File: src/rtl/bank_encoder.sv
// Mask-to-address serializer: captures a bank-select mask and emits the index
// of every set bit, lowest first, one per output handshake.
module bank_encoder #(
    parameter  int n = 32,
    localparam int a = $clog2(n)
) (
    input  logic         clk,
    input  logic         rst,
    input  logic [n-1:0] i_mask,
    input  logic         i_valid,
    output logic         i_ready,
    output logic [a-1:0] o_addr,
    output logic         o_valid,
    input  logic         o_ready,
    output logic         o_last,
    output logic         o_done
);

    typedef enum logic {IDLE, BUSY} state_t;

    state_t       state, state_nxt;
    logic [n-1:0] pend, pend_nxt, pend_rest;
    logic [a-1:0] addr_enc;
    logic         last, done_nxt;

    // Clearing the lowest set bit is the same as consuming the encoded address.
    assign pend_rest = pend & (pend - n'(1));
    assign last      = (pend != '0) && (pend_rest == '0);

    always_comb begin
        addr_enc = '0;
        for (int i = n - 1; i >= 0; i--)
            if (pend[i]) addr_enc = a'(i);
    end

    always_ff @(posedge clk) begin
        if (rst) begin
            state  <= IDLE;
            pend   <= '0;
            o_done <= 1'b0;
        end else begin
            state  <= state_nxt;
            pend   <= pend_nxt;
            o_done <= done_nxt;
        end
    end

    always_comb begin
        state_nxt = state;
        pend_nxt  = pend;
        done_nxt  = 1'b0;
        case (state)
            IDLE: begin
                if (i_valid) begin
                    if (i_mask != '0) begin
                        pend_nxt  = i_mask;
                        state_nxt = BUSY;
                    end else begin
                        done_nxt  = 1'b1;
                    end
                end
            end
            BUSY: begin
                if (o_ready) begin
                    pend_nxt = pend_rest;
                    if (last) begin
                        state_nxt = IDLE;
                        done_nxt  = 1'b1;
                    end
                end
            end
            default: state_nxt = IDLE;
        endcase
    end

    // pend is zero whenever IDLE, so o_addr rests at 0 outside BUSY.
    always_comb begin
        i_ready = (state == IDLE);
        o_valid = (state == BUSY);
        o_addr  = addr_enc;
        o_last  = (state == BUSY) && last;
    end

endmodule
File: config.mk
export PLATFORM = asap7
export DESIGN_NAME = bank_encoder
export DESIGN_NICKNAME = d
export VERILOG_FILES = /design/src/rtl/bank_encoder.sv
export SDC_FILE = /design/constraint.sdc
export NUM_CORES = 1
export LEC_CHECK = 0
export ABC_CLOCK_PERIOD_IN_PS = 1547
export BUFFER_PORTS_ARGS = -buffer_cell BUFx3_ASAP7_75t_R
export CAP_MARGIN = 20
export CORE_ASPECT_RATIO = 1.5
export CORE_UTILIZATION = 50
export CORNER = WC
export DETAILED_ROUTE_END_ITERATION = 6
export PLACE_DENSITY = 0.7
export SLEW_MARGIN = 5
export SYNTH_ARGS = -nofsm -noshare
export SYNTH_HDL_FRONTEND = slang
export SYNTH_SLANG_ARGS = --single-unit
File: constraint.sdc
# times in ps, capacitances in fF
create_clock -name clk -period 1547 [get_ports clk]
set_input_delay 154.7 -clock clk [delete_from_list [all_inputs] [get_ports clk]]
set_output_delay 154.7 -clock clk [all_outputs]
set_load 0.5 [all_outputs]
* Word-level counts from Yosys, hierarchy flattened
Index checks and enable logic that the tools add are counted.
Cells by class: shift operators 0, eq/ne operators 3, magnitude comparators 0, bitwise operators 2, add/sub/neg operators 1, multiply operators 0, reduce and logical (&&, ||, !) cells 6, divide/modulo/power cells 0, muxes and demuxes 46
Operators with widths (number):
- $mux W5 | 32
- $mux W32 | 3
- $pmux W32 S2 | 1
- $reduce_bool A32 Y1 | 2
- $and A32 B32 Y32 | 1
- $logic_not A32 Y1 | 1
- $sub A32 B1 Y32 const B | 1
- $mux W1 | 8
- $ne A2 B2 Y1 const B | 2
- $pmux W1 S2 | 2
- $reduce_and A3 Y1 | 1
- $logic_and A1 B1 Y1 | 2
- $ne A2 B1 Y1 const B | 1
- $not A1 Y1 | 1
Word-level totals: latch bits 0, output and inout bits 9, bits in registers 34, memories kept 0, ROM bits 0, memory bits (writable) 0, logic and storage cells 61, input bits 36

* Longest topological paths before layout
Gate-level depths: netlist (run 1).
depth after elaboration 32, mapped depth 10, gate-level depth less buffers 8

* Least setup slack after synthesis (run 1)
No wires, ideal clock.
path type register -> output, from register pend[1], to output port o_last, slack 895.3 ps, path buffers 1, cell stages (with the launch flop) 9, data arrival time 497.0 ps, data required time 1392.3 ps, path through DFFHQNx1 AND4x1 BUFx3 AND5x2 AND3x1 OR2x2 AND5x1 AND4x1 AND5x1
Between the ends: word-level cells in the longest chain between the ends 5, elaborated cells between the ends (all ways) 6, those cells by class 1 x add/sub; 1 x bitwise; 4 x reduce/logical
Ends and longest elaborated chain:
- from (decl) | line 22 | logic [n-1:0] pend, pend_nxt, pend_rest;
- from (signal assigned) | line 43 | pend <= pend_nxt;
- $sub A32 B1 Y32 | line 27 | assign pend_rest = pend & (pend - n'(1));
- $and A32 B32 Y32 | line 27
- $logic_not A32 Y1 | line 28 | assign last = (pend != '0) && (pend_rest == '0);
- $logic_and A1 B1 Y1 * | line 28
- $logic_and A1 B1 Y1 * | line 81 | o_last = (state == BUSY) && last;
- to (decl) | line 15 | output logic o_last,
Mark *: on every way between the ends. The rest lies on a longest branch, timed or not.

* Worst setup path in the final report (run 1)
from register pend[3], to output port o_last
The elaborated chain is that of the path after synthesis.

==> flow_summary.yaml, run 1 <==
outcome:
  run_status: "finished clean"
cts:
  cts_tree: "done"
  cts_buffers: 5
  clk_path_buf_depth: 2
  clockRootBuffer: "BUFx2"
  htreeDepth: 2
  hold_buffers: 0
  clock_sinks: 34
  cts_setup_buffers: 0
  clock_latency_ps: 81
  clk_pin_slew_worst_paths_ps: 53
  ctsResizeCount: 0
drt:
  detail_route.wl_per_cell_um: 2.12
  drt_iter0_drc: 51
  route.detailed.drc: 0
  ant_nets: 0
  vias_per_cell: 7.67
  drtPass1Iterations: 4
  num_vias: 3313
  wirelength_um: 915
worst_setup_path:
  cp_slowest_cell: "DFFHQNx1"
  critPathCaptureType: "output pin"
  r2r_start: "pend[3]"
  rrSetupSlack_ps: 950
  path_cells: "AND4x1, AND3x4, AND3x4, AO21x1, AND5x1, AND4x1, AND5x1, BUFx3"
  cpLargestDelayFamily: "simple AND/OR/NAND/NOR gates"
  cp.arrival_ps: 676
  start_kind: "register"
  critPathKind: "reg -> out"
  required_ps: 1392
  worst-r2r-cell-count: 8
  max_stage_delay_ps: 126
  timing.rr.end: "o_done"
  cp_max_fo: 9
  crit_buf_inv: 1
placement:
  dp_hpwl_um: 681
  placement.io_buffers: 44
  place_congestion: 0.547
  place_worst_setup_slack_ps: 817
  dp.cells: 424
  dpl-instance-area_um2: 42.6
layout:
  diodes: 0
  fin_area_um2: 43.2
  instances_no_fill: 432
  drive_gt1_share_pct: 35.6
  area_growth_pct: 12.4
  nets: 389
hold_path:
  hold_path_depth: 3
  min_to: "pend[6]"
  hp-class: "in -> reg"
  hold_path_startpoint: "i_mask[6]"
sta:
  setup_tns_ps: 0
  fin_crit_ps: 830
  fin_ws_ps: 717
  tightestPinTransition_ps: 204
  setup_viol: 0
  timing.final.max_slew_violations: 0
  max_slew_margin_pct: 36.3
  rsz0062_at_grt: "no"
  period_share_pct: 53.7
  timing.fmax_mhz: 1200
  finClkSkew_ps: 8.69
  hold_viol: 0
yosys:
  ys_async_sr_fraction_pct: 0
  syn_area_um2: 38.5
  yosys-top-cells-area: "DFFHQNx1 26%, AO21x1 8.6%, NAND2x1 7.7%, AND2x2 5.2%, OA21x2 5.0%"
  ys.flop_type: "DFFHQNx1"
  avgSynthCellArea_um2: 0.119
  ys_seq_elements: 34
  synth-seq-area-share_pct: 25.8
  yosysUniqueCellTypes: 35
  yosys_warnings: 1
  synth_cells: 324
  synth.most_common_cell: "AO21x1"
  synth_top_area_share_pct: 25.8
  netlist_top_cells_count: "38 x AO21x1, 34 x DFFHQNx1, 34 x NAND2x1, 24 x INVx1, 23 x AND2x2"
  yosys.area.top_type: "DFFHQNx1"
  synth_nets: 360
floorplanning:
  num_rows: 39
  die_area_um2: 117
  start_util_pct: 51.2
  die_h_um: 12.7
  die_w_um: 9.16
  io_pins: 45
  core_um2: 75.1
global_route:
  grt_pass1_wl_um: 1450
  overflow: 0
  grt_max_degree: 31
  track_usage_pct: 9.61
  grt_pass1_vias: 3014
power_and_ir_drop:
  powerDensity_nw_per_um2: 1480
  ir_worst_vdd_v: 0.000362
  p_leak_nw: 482
flow_run:
  drv_cap: 0
-- area by class of cell --
class,instances,area [µm²]
Timing Repair Buffer,46,3.99
Multi-Input combinational cell,242,25.4
Clock buffer,8,0.627
Tap cell,78,2.27
Fill cell,455,31.8
Inverter,24,1.05
Sequential cell,34,9.93
-- placed cells by master, fill, tap and decap left out, types with 2 or more instances in the layout --
master,netlist,final
INVx1,24,24
AOI211x1,9,9
NOR2x1,3,3
OR5x1,4,4
AO21x1,38,38
AND2x2,23,23
OAI21x1,10,10
AND3x4,2,2
MAJx2,3,3
DFFHQNx1,34,33
NAND2x1,34,34
OR3x1,2,2
AND5x1,3,3
OR2x2,3,3
OA21x2,19,19
AND3x1,19,19
AOI21x1,12,12
OR4x1,6,6
OA211x2,15,15
AO32x1,13,13
BUFx3,3,44
BUFx2,18,9
AND4x1,13,13
AOI22x1,2,2
-- worst register-to-register path: stages (launching register included) --
cell and delay, ps:
DFFHQNx1 126, AND4x1 103, AND3x4 71, AND4x2 69
OA211x2 45, OA211x2 44, AND4x1 54, AND3x1 39
OA21x2 33
-- how the worst max path moves through the flow --
stage          startpoint     end  depth (start not counted)
3_3_place_gp      pend[3]  o_last                          8
2_1_floorplan     pend[1]  o_last                          8
3_5_place_dp      pend[3]  o_last                          8
5_1_grt           pend[3]  o_last                          8
4_1_cts           pend[3]  o_last                          8
6_report          pend[3]  o_last                          8
-- sequential cells by signal, summed over array words and instances, names as in the netlist --
| register | flops |
|---|---|
| pend | 32 |
| o_valid | 1 |
| o_done | 1 |
-- cells by family after synthesis --
group,after synthesis,synth area share [%]
flops,34,25.8
compound gates,124,36.1
simple gates,115,28.8
buf+inv,48,8.26
fa+ha+maj,3,1.02
-- per-stage QoR --
stage	utilization, %	hold WS [ps]	power, mW
3_5_place_dp	56.8	106	0.0531
2_1_floorplan	-	99.1	0.0484
6_report	57.6	97.1	0.0640
5_1_grt	57.6	95.4	0.0660
3_3_place_gp	56.8	106	0.0530
4_1_cts	57.6	97.9	0.0639
-- report_power, final --
group / internal [mW] / switching [mW]
logic: 0.0144 / 0.0121
clock network: 0.00446 / 0.00705
registers: 0.0224 / 0.00307
total: 0.0413 / 0.0222
-- routing by layer --
metal | track usage (%) | routed length (µm) | up-vias
M3 | 21.2 | 488 | 206
M5 | 3.84 | 42 | 0
M6 | 0 | 0 | 0
M1 | - | - | 1256
M4 | 2.03 | 69 | 43
M7 | 0 | 0 | -
M2 | 19.4 | 314 | 1808
(Power assumes the default switching activity.)
==> run 2, diff against run 1 <==
--- a/config.mk
+++ b/config.mk
@@ -5,14 +5,15 @@
 export SDC_FILE = /design/constraint.sdc
 export NUM_CORES = 1
 export LEC_CHECK = 0
-export ABC_CLOCK_PERIOD_IN_PS = 1547
+export ABC_AREA = 1
+export ABC_CLOCK_PERIOD_IN_PS = 710
 export BUFFER_PORTS_ARGS = -buffer_cell BUFx3_ASAP7_75t_R
 export CAP_MARGIN = 20
 export CORE_ASPECT_RATIO = 1.5
 export CORE_UTILIZATION = 50
 export CORNER = WC
 export DETAILED_ROUTE_END_ITERATION = 6
-export PLACE_DENSITY = 0.7
+export PLACE_DENSITY = 0.72
 export SLEW_MARGIN = 5
 export SYNTH_ARGS = -nofsm -noshare
 export SYNTH_HDL_FRONTEND = slang
==> constraint.sdc (replaced) <==
# times in ps, capacitances in fF
create_clock -name clk -period 710 [get_ports clk]
set_input_delay 71 -clock clk [delete_from_list [all_inputs] [get_ports clk]]
set_output_delay 71 -clock clk [all_outputs]
set_load 0.5 [all_outputs]
==> run 2 against run 1 <==
Hold slack lost 75 ps; design area rose by 8.0%; via count grew 1.1%; die area up 1.1%; area after synthesis rose by 1.4%; core utilization up 4.1 points; power up 140%; sequential share of layout area is 1.7 points lower.
==> flow_summary.yaml, run 2 <==
worst_setup_path:
  rrSetupSlack_ps: 105
  r2r_start: "pend[2]"
  path_cells: "AND2x4, AND2x4, AND3x4, AND2x4, INVx2, OR3x1, OR3x1, AND2x2, OR3x1, OR4x1, NOR2x1, BUFx3"
  critPathKind: "reg -> out"
  cp.arrival_ps: 621
  cp-endpoint: "o_last"
  max_stage_delay_ps: 96
  timing.rr.end: "o_done"
  required_ps: 639
  cp_max_fo: 4
  setup.worst_path.start: "pend[2]"
  path_depth: 12
  start_kind: "register"
  worst-r2r-cell-count: 13
  critPathCaptureType: "output pin"
  cpLargestDelayFamily: "simple AND/OR/NAND/NOR gates"
  cp_slowest_cell: "DFFHQNx1"
  crit_buf_inv: 2
yosys:
  ys.flop_type: "DFFHQNx1"
  synth.most_common_cell: "AO21x1"
  yosys_warnings: 1
  ys_async_sr_fraction_pct: 0
  ys_seq_elements: 34
  synth_top_area_share_pct: 25.4
  syn_area_um2: 39.0
  netlist_top_cells_count: "53 x AO21x1, 41 x INVx1, 37 x OA21x2, 34 x DFFHQNx1, 29 x AND2x2"
  yosysUniqueCellTypes: 26
  synth-seq-area-share_pct: 25.4
  avgSynthCellArea_um2: 0.110
  yosys.area.top_type: "DFFHQNx1"
  synth_nets: 390
  yosys-top-cells-area: "DFFHQNx1 25%, AO21x1 12%, OA21x2 9.7%, AOI21x1 8.4%, AND2x2 6.5%"
  synth_cells: 354
cts:
  clock_latency_ps: 81
  cts_buffers: 5
  cts_tree: "done"
  clk_pin_slew_worst_paths_ps: 56
  clk_path_buf_depth: 2
  clock_sinks: 34
  clockRootBuffer: "BUFx2"
  htreeDepth: 2
layout:
  multi_input_area_um2: 25.8
  layout_commonest_cell: "AO21x1"
  diodes: 0
  drive_gt1_share_pct: 41.3
  top_register: "pend"
  largest_reg_flops: 32
  fillers: 439
  area_growth_pct: 19.7
  nets: 447
  mostFrequentLayoutCells: "53 x AO21x1, 45 x BUFx3, 39 x INVx1"
  ff_latch_area_um2: 9.93
hold_path:
  hp-class: "in -> reg"
drt:
  drtPass1Iterations: 4
  wl_m2_um: 311
  wl_m3_um: 502
  drt_iter0_drc: 58
  m4RoutedLength_um: 77
  detail_route.wl_per_cell_um: 1.89
  ant_nets: 0
  route.detailed.drc: 0
  num_vias: 3350
  wirelength_um: 926
  vias_per_cell: 6.84
outcome:
  run_status: "finished clean"
global_route:
  grt_max_degree: 32
  overflow: 0
  track_usage_pct: 9.88
  grtUsagem4_pct: 2.39
  grt_pass1_vias: 3184
  grt-busiest-layer: "M3"
  m3_usage_pct: 22.4
  use_m2_pct: 19.3
  grt_pass1_wl_um: 1490
power_and_ir_drop:
  p_leak_nw: 550
  power_mw: 0.156
  powerDensity_nw_per_um2: 3340
  ir_worst_vdd_v: 0.00107
sta:
  fin_ws_ps: 17.7
  rsz0062_at_grt: "yes"
  finClkSkew_ps: 10.8
  timing.final.max_slew_violations: 0
  hold_viol: 0
  fin_crit_ps: 692
  period_share_pct: 97.5
  timing.fmax_mhz: 1440
  max_slew_margin_pct: 24.8
  setup_viol: 0
  tightestPinTransition_ps: 241
placement:
  place_congestion: 0.593
  place_worst_setup_slack_ps: 63.2
  placement.io_buffers: 44
  dp_hpwl_um: 685
floorplanning:
  die_w_um: 9.21
  io_pins: 45
  die_area_um2: 118
  die_h_um: 12.8
  num_rows: 39
  start_util_pct: 51.6
  core_um2: 75.6
flow_run:
  drv_cap: 0
[run 2: cell count changes after synthesis, moves of 9 or more]
cell	change
NOR2x1	+17
OA21x2	+18
INVx1	+17
AOI21x1	+16
AND4x1	-13
OR3x1	+9
AO32x1	-13
AO21x1	+15
NAND2x1	-19
[run 2: logic make-up (layout without fill, tap and decap cells)]
group                      after synthesis  count (layout)  share of synthesized area (%)
and+or+nand+nor                        112             112                           27.4
AOI/OAI and AO/OA                      142             142                           37.8
adders and majority gates                1               1                          0.337
DFF                                     34              34                           25.4
buffers and inverters                   65             123                           8.98
[run 2: repair_timing]
action / in CTS / in global routing
pin swaps: 2 / 7
hold buffers: 0 / 0
gates resized for setup: 2 / 4
setup buffers: 15 / 9
endpoints found under the setup margin: 1 / 1
[run 2: worst min-delay path by stage]
stage	depth (start not counted)	from	to
5_1_grt	2	rst	o_valid
4_1_cts	2	rst	o_valid
3_5_place_dp	2	pend[11]	pend[11]
2_1_floorplan	2	rst	pend[10]
3_3_place_gp	2	pend[11]	pend[11]
6_report	2	rst	o_valid
[run 2: through the flow]
stage	hold slack, ps	util, %	instances	setup TNS, ps	instance area, µm²
2_1_floorplan	84.2	-	354	0	39.0
3_3_place_gp	115	58.0	458	0	43.8
3_5_place_dp	113	58.0	458	0	43.8
4_1_cts	20.1	60.5	481	0	45.8
5_1_grt	18.3	61.7	490	-6.18	46.7
6_report	22.5	61.7	490	0	46.7
[run 2: final cells by class]
class / instances / area share (%)
multi-input combinational: 255 / 55.3
clock buffer: 8 / 1.62
sequential: 34 / 21.3
inverter: 44 / 4.28
timing repair buffer: 71 / 12.6
tap: 78 / 4.87
[run 2: report_power, final]
part | switching, mW | internal [mW]
Combinational | 0.0344 | 0.0367
Sequential | 0.00471 | 0.0506
Clock | 0.0158 | 0.0133
Total | 0.0549 | 0.101
[run 2: routing by layer]
layer | part of all wire [%] | vias to the layer above
M5 | 3.7 | 0
M2 | 34 | 1786
M3 | 54 | 202
M7 | 0 | -
M6 | 0 | 0
M4 | 8.3 | 37
M1 | - | 1325
==> run 3, diff against run 2 <==
--- a/config.mk
+++ b/config.mk
@@ -14,6 +14,7 @@
 export CORNER = WC
 export DETAILED_ROUTE_END_ITERATION = 6
 export PLACE_DENSITY = 0.72
+export RECOVER_POWER = 100
 export SLEW_MARGIN = 5
 export SYNTH_ARGS = -nofsm -noshare
 export SYNTH_HDL_FRONTEND = slang
==> run 3 against run 2 <==
Register-to-register slack hardly changed; clock skew did not move; design area hardly changed; fmax unchanged; die area did not move; global-route usage is the same; sequential power barely moved; largest power group unchanged.
==> flow_summary.yaml, run 3 (synthesis results as in run 2) <==
worst_setup_path:
  critPathCaptureType: "output pin"
  cp_max_fo: 4
  worst-r2r-cell-count: 13
  required_ps: 639
  cp.arrival_ps: 621
  rrSetupSlack_ps: 105
  start_kind: "register"
  r2r_start: "pend[2]"
  critPathKind: "reg -> out"
  timing.rr.end: "o_done"
cts:
  clock_latency_ps: 81
  clockRootBuffer: "BUFx2"
  cts_tree: "done"
  htreeDepth: 2
  clock_sinks: 34
  hold_buffers: 0
  cts_buffers: 5
  clk_pin_slew_worst_paths_ps: 56
  clk_path_buf_depth: 2
floorplanning:
  core_um2: 75.6
  num_rows: 39
  die_h_um: 12.8
  io_pins: 45
  die_area_um2: 118
  start_util_pct: 51.6
  die_w_um: 9.21
drt:
  wirelength_um: 926
  ant_nets: 0
  route.detailed.drc: 0
  num_vias: 3350
  drtPass1Iterations: 4
  detail_route.wl_per_cell_um: 1.89
  drt_iter0_drc: 58
  vias_per_cell: 6.84
sta:
  timing.final.max_slew_violations: 0
  period_share_pct: 97.5
  max_slew_margin_pct: 24.8
  setup_viol: 0
  finClkSkew_ps: 10.8
  rsz0062_at_grt: "yes"
  hold_viol: 0
  fin_crit_ps: 692
  setup_tns_ps: 0
  tightestPinTransition_ps: 241
  timing.fmax_mhz: 1440
power_and_ir_drop:
  power_frac_comb_pct: 45.8
  intPower_mw: 0.101
  p_sw_mw: 0.0549
  ir_worst_vdd_v: 0.00107
  power_mw: 0.156
  p_seq_share_pct: 35.5
  clock_power_share_pct: 18.6
  powerDensity_nw_per_um2: 3340
  p_leak_nw: 549
  p_sw_share_pct: 35.2
global_route:
  grt_max_degree: 32
  track_usage_pct: 9.88
  overflow: 0
  grt_pass1_vias: 3184
  grt_pass1_wl_um: 1490
placement:
  dp_hpwl_um: 685
  place_congestion: 0.593
  placement.io_buffers: 44
layout:
  area_growth_pct: 19.7
  layout_commonest_cell: "AO21x1"
  top_register: "pend"
  mostFrequentLayoutCells: "53 x AO21x1, 44 x BUFx3, 39 x INVx1"
  drive_gt1_share_pct: 41.3
  nets: 447
  largest_reg_flops: 32
  diodes: 0
hold_path:
  min_to: "o_valid"
  hp-class: "in -> reg"
  hold_path_startpoint: "rst"
  hold_path_depth: 2
flow_run:
  drv_cap: 0
outcome:
  run_status: "finished clean"
## run 3: changes by cell type in the layout (fill, tap and decap cells not counted)
cell / before / now
BUFx2: 31 / 32
BUFx3: 45 / 44
## run 3: layer usage
layer,GRT usage (%),routed length (µm),vias up
M7,0,0,-
M6,0,0,0
M4,2.39,77,37
M1,-,-,1325
M2,19.3,311,1786
M5,3.49,34,0
M3,22.4,502,202
## run 3: cell type report
| cell class | instances | area, µm² |
|---|---|---|
| timing repair buffer | 71 | 5.89 |
| multi-input combinational | 255 | 25.8 |
| inverter | 44 | 2.00 |
| sequential | 34 | 9.93 |
| fill | 440 | 29.0 |
| tap | 78 | 2.27 |
| clock buffer | 8 | 0.758 |
## run 3: what timing repair did
item | 4_1_cts | 5_1_grt
setup buffers | 15 | 9
pin swaps | 2 | 7
setup endpoints to repair | 1 | 1
gates resized for setup | 2 | 4
cloned | 0 | 0
endpoints found under the hold margin | 0 | 0
## run 3: stage by stage
step | instance area, µm² | hold slack (ps) | worst slack, ps | utilization [%] | instances
2_1_floorplan | 39.0 | 84.2 | 131 | - | 354
3_3_place_gp | 43.8 | 115 | 62.7 | 58.0 | 458
3_5_place_dp | 43.8 | 113 | 63.2 | 58.0 | 458
4_1_cts | 45.8 | 20.1 | 0.102 | 60.5 | 481
5_1_grt | 46.7 | 18.3 | -6.18 | 61.7 | 490
6_report | 46.7 | 22.5 | 17.7 | 61.7 | 490
## run 3: worst max path at each step
stage,from,to,slack (ps),cells after the start
finish,pend[2],o_last,18,12
global route,pend[2],o_last,-6,12
CTS,pend[2],o_last,0.1,12
detailed placement,pend[2],o_last,63,12
global placement,pend[2],o_last,63,12
floorplan,pend[2],o_done,131,12
## run 3: power groups by stage
stage	clock (mW)	combinational (mW)	sequential, mW
after floorplan	0	0.0545	0.0571
after detailed placement	0	0.0650	0.0583
after CTS	0.0292	0.0686	0.0554
after global routing	0.0309	0.0749	0.0559
after global placement	0	0.0649	0.0584
final	0.0291	0.0715	0.0554
## run 3: worst max-delay path: stages, from the launching register on
cell and delay [ps]:
DFFHQNx1 96, AND2x4 40, AND2x4 31, AND3x4 41, AND2x4 32, INVx2 10, OR3x1 53, OR3x1 47
AND2x2 32, OR3x1 41, OR4x1 66, NOR2x1 19, BUFx3 30
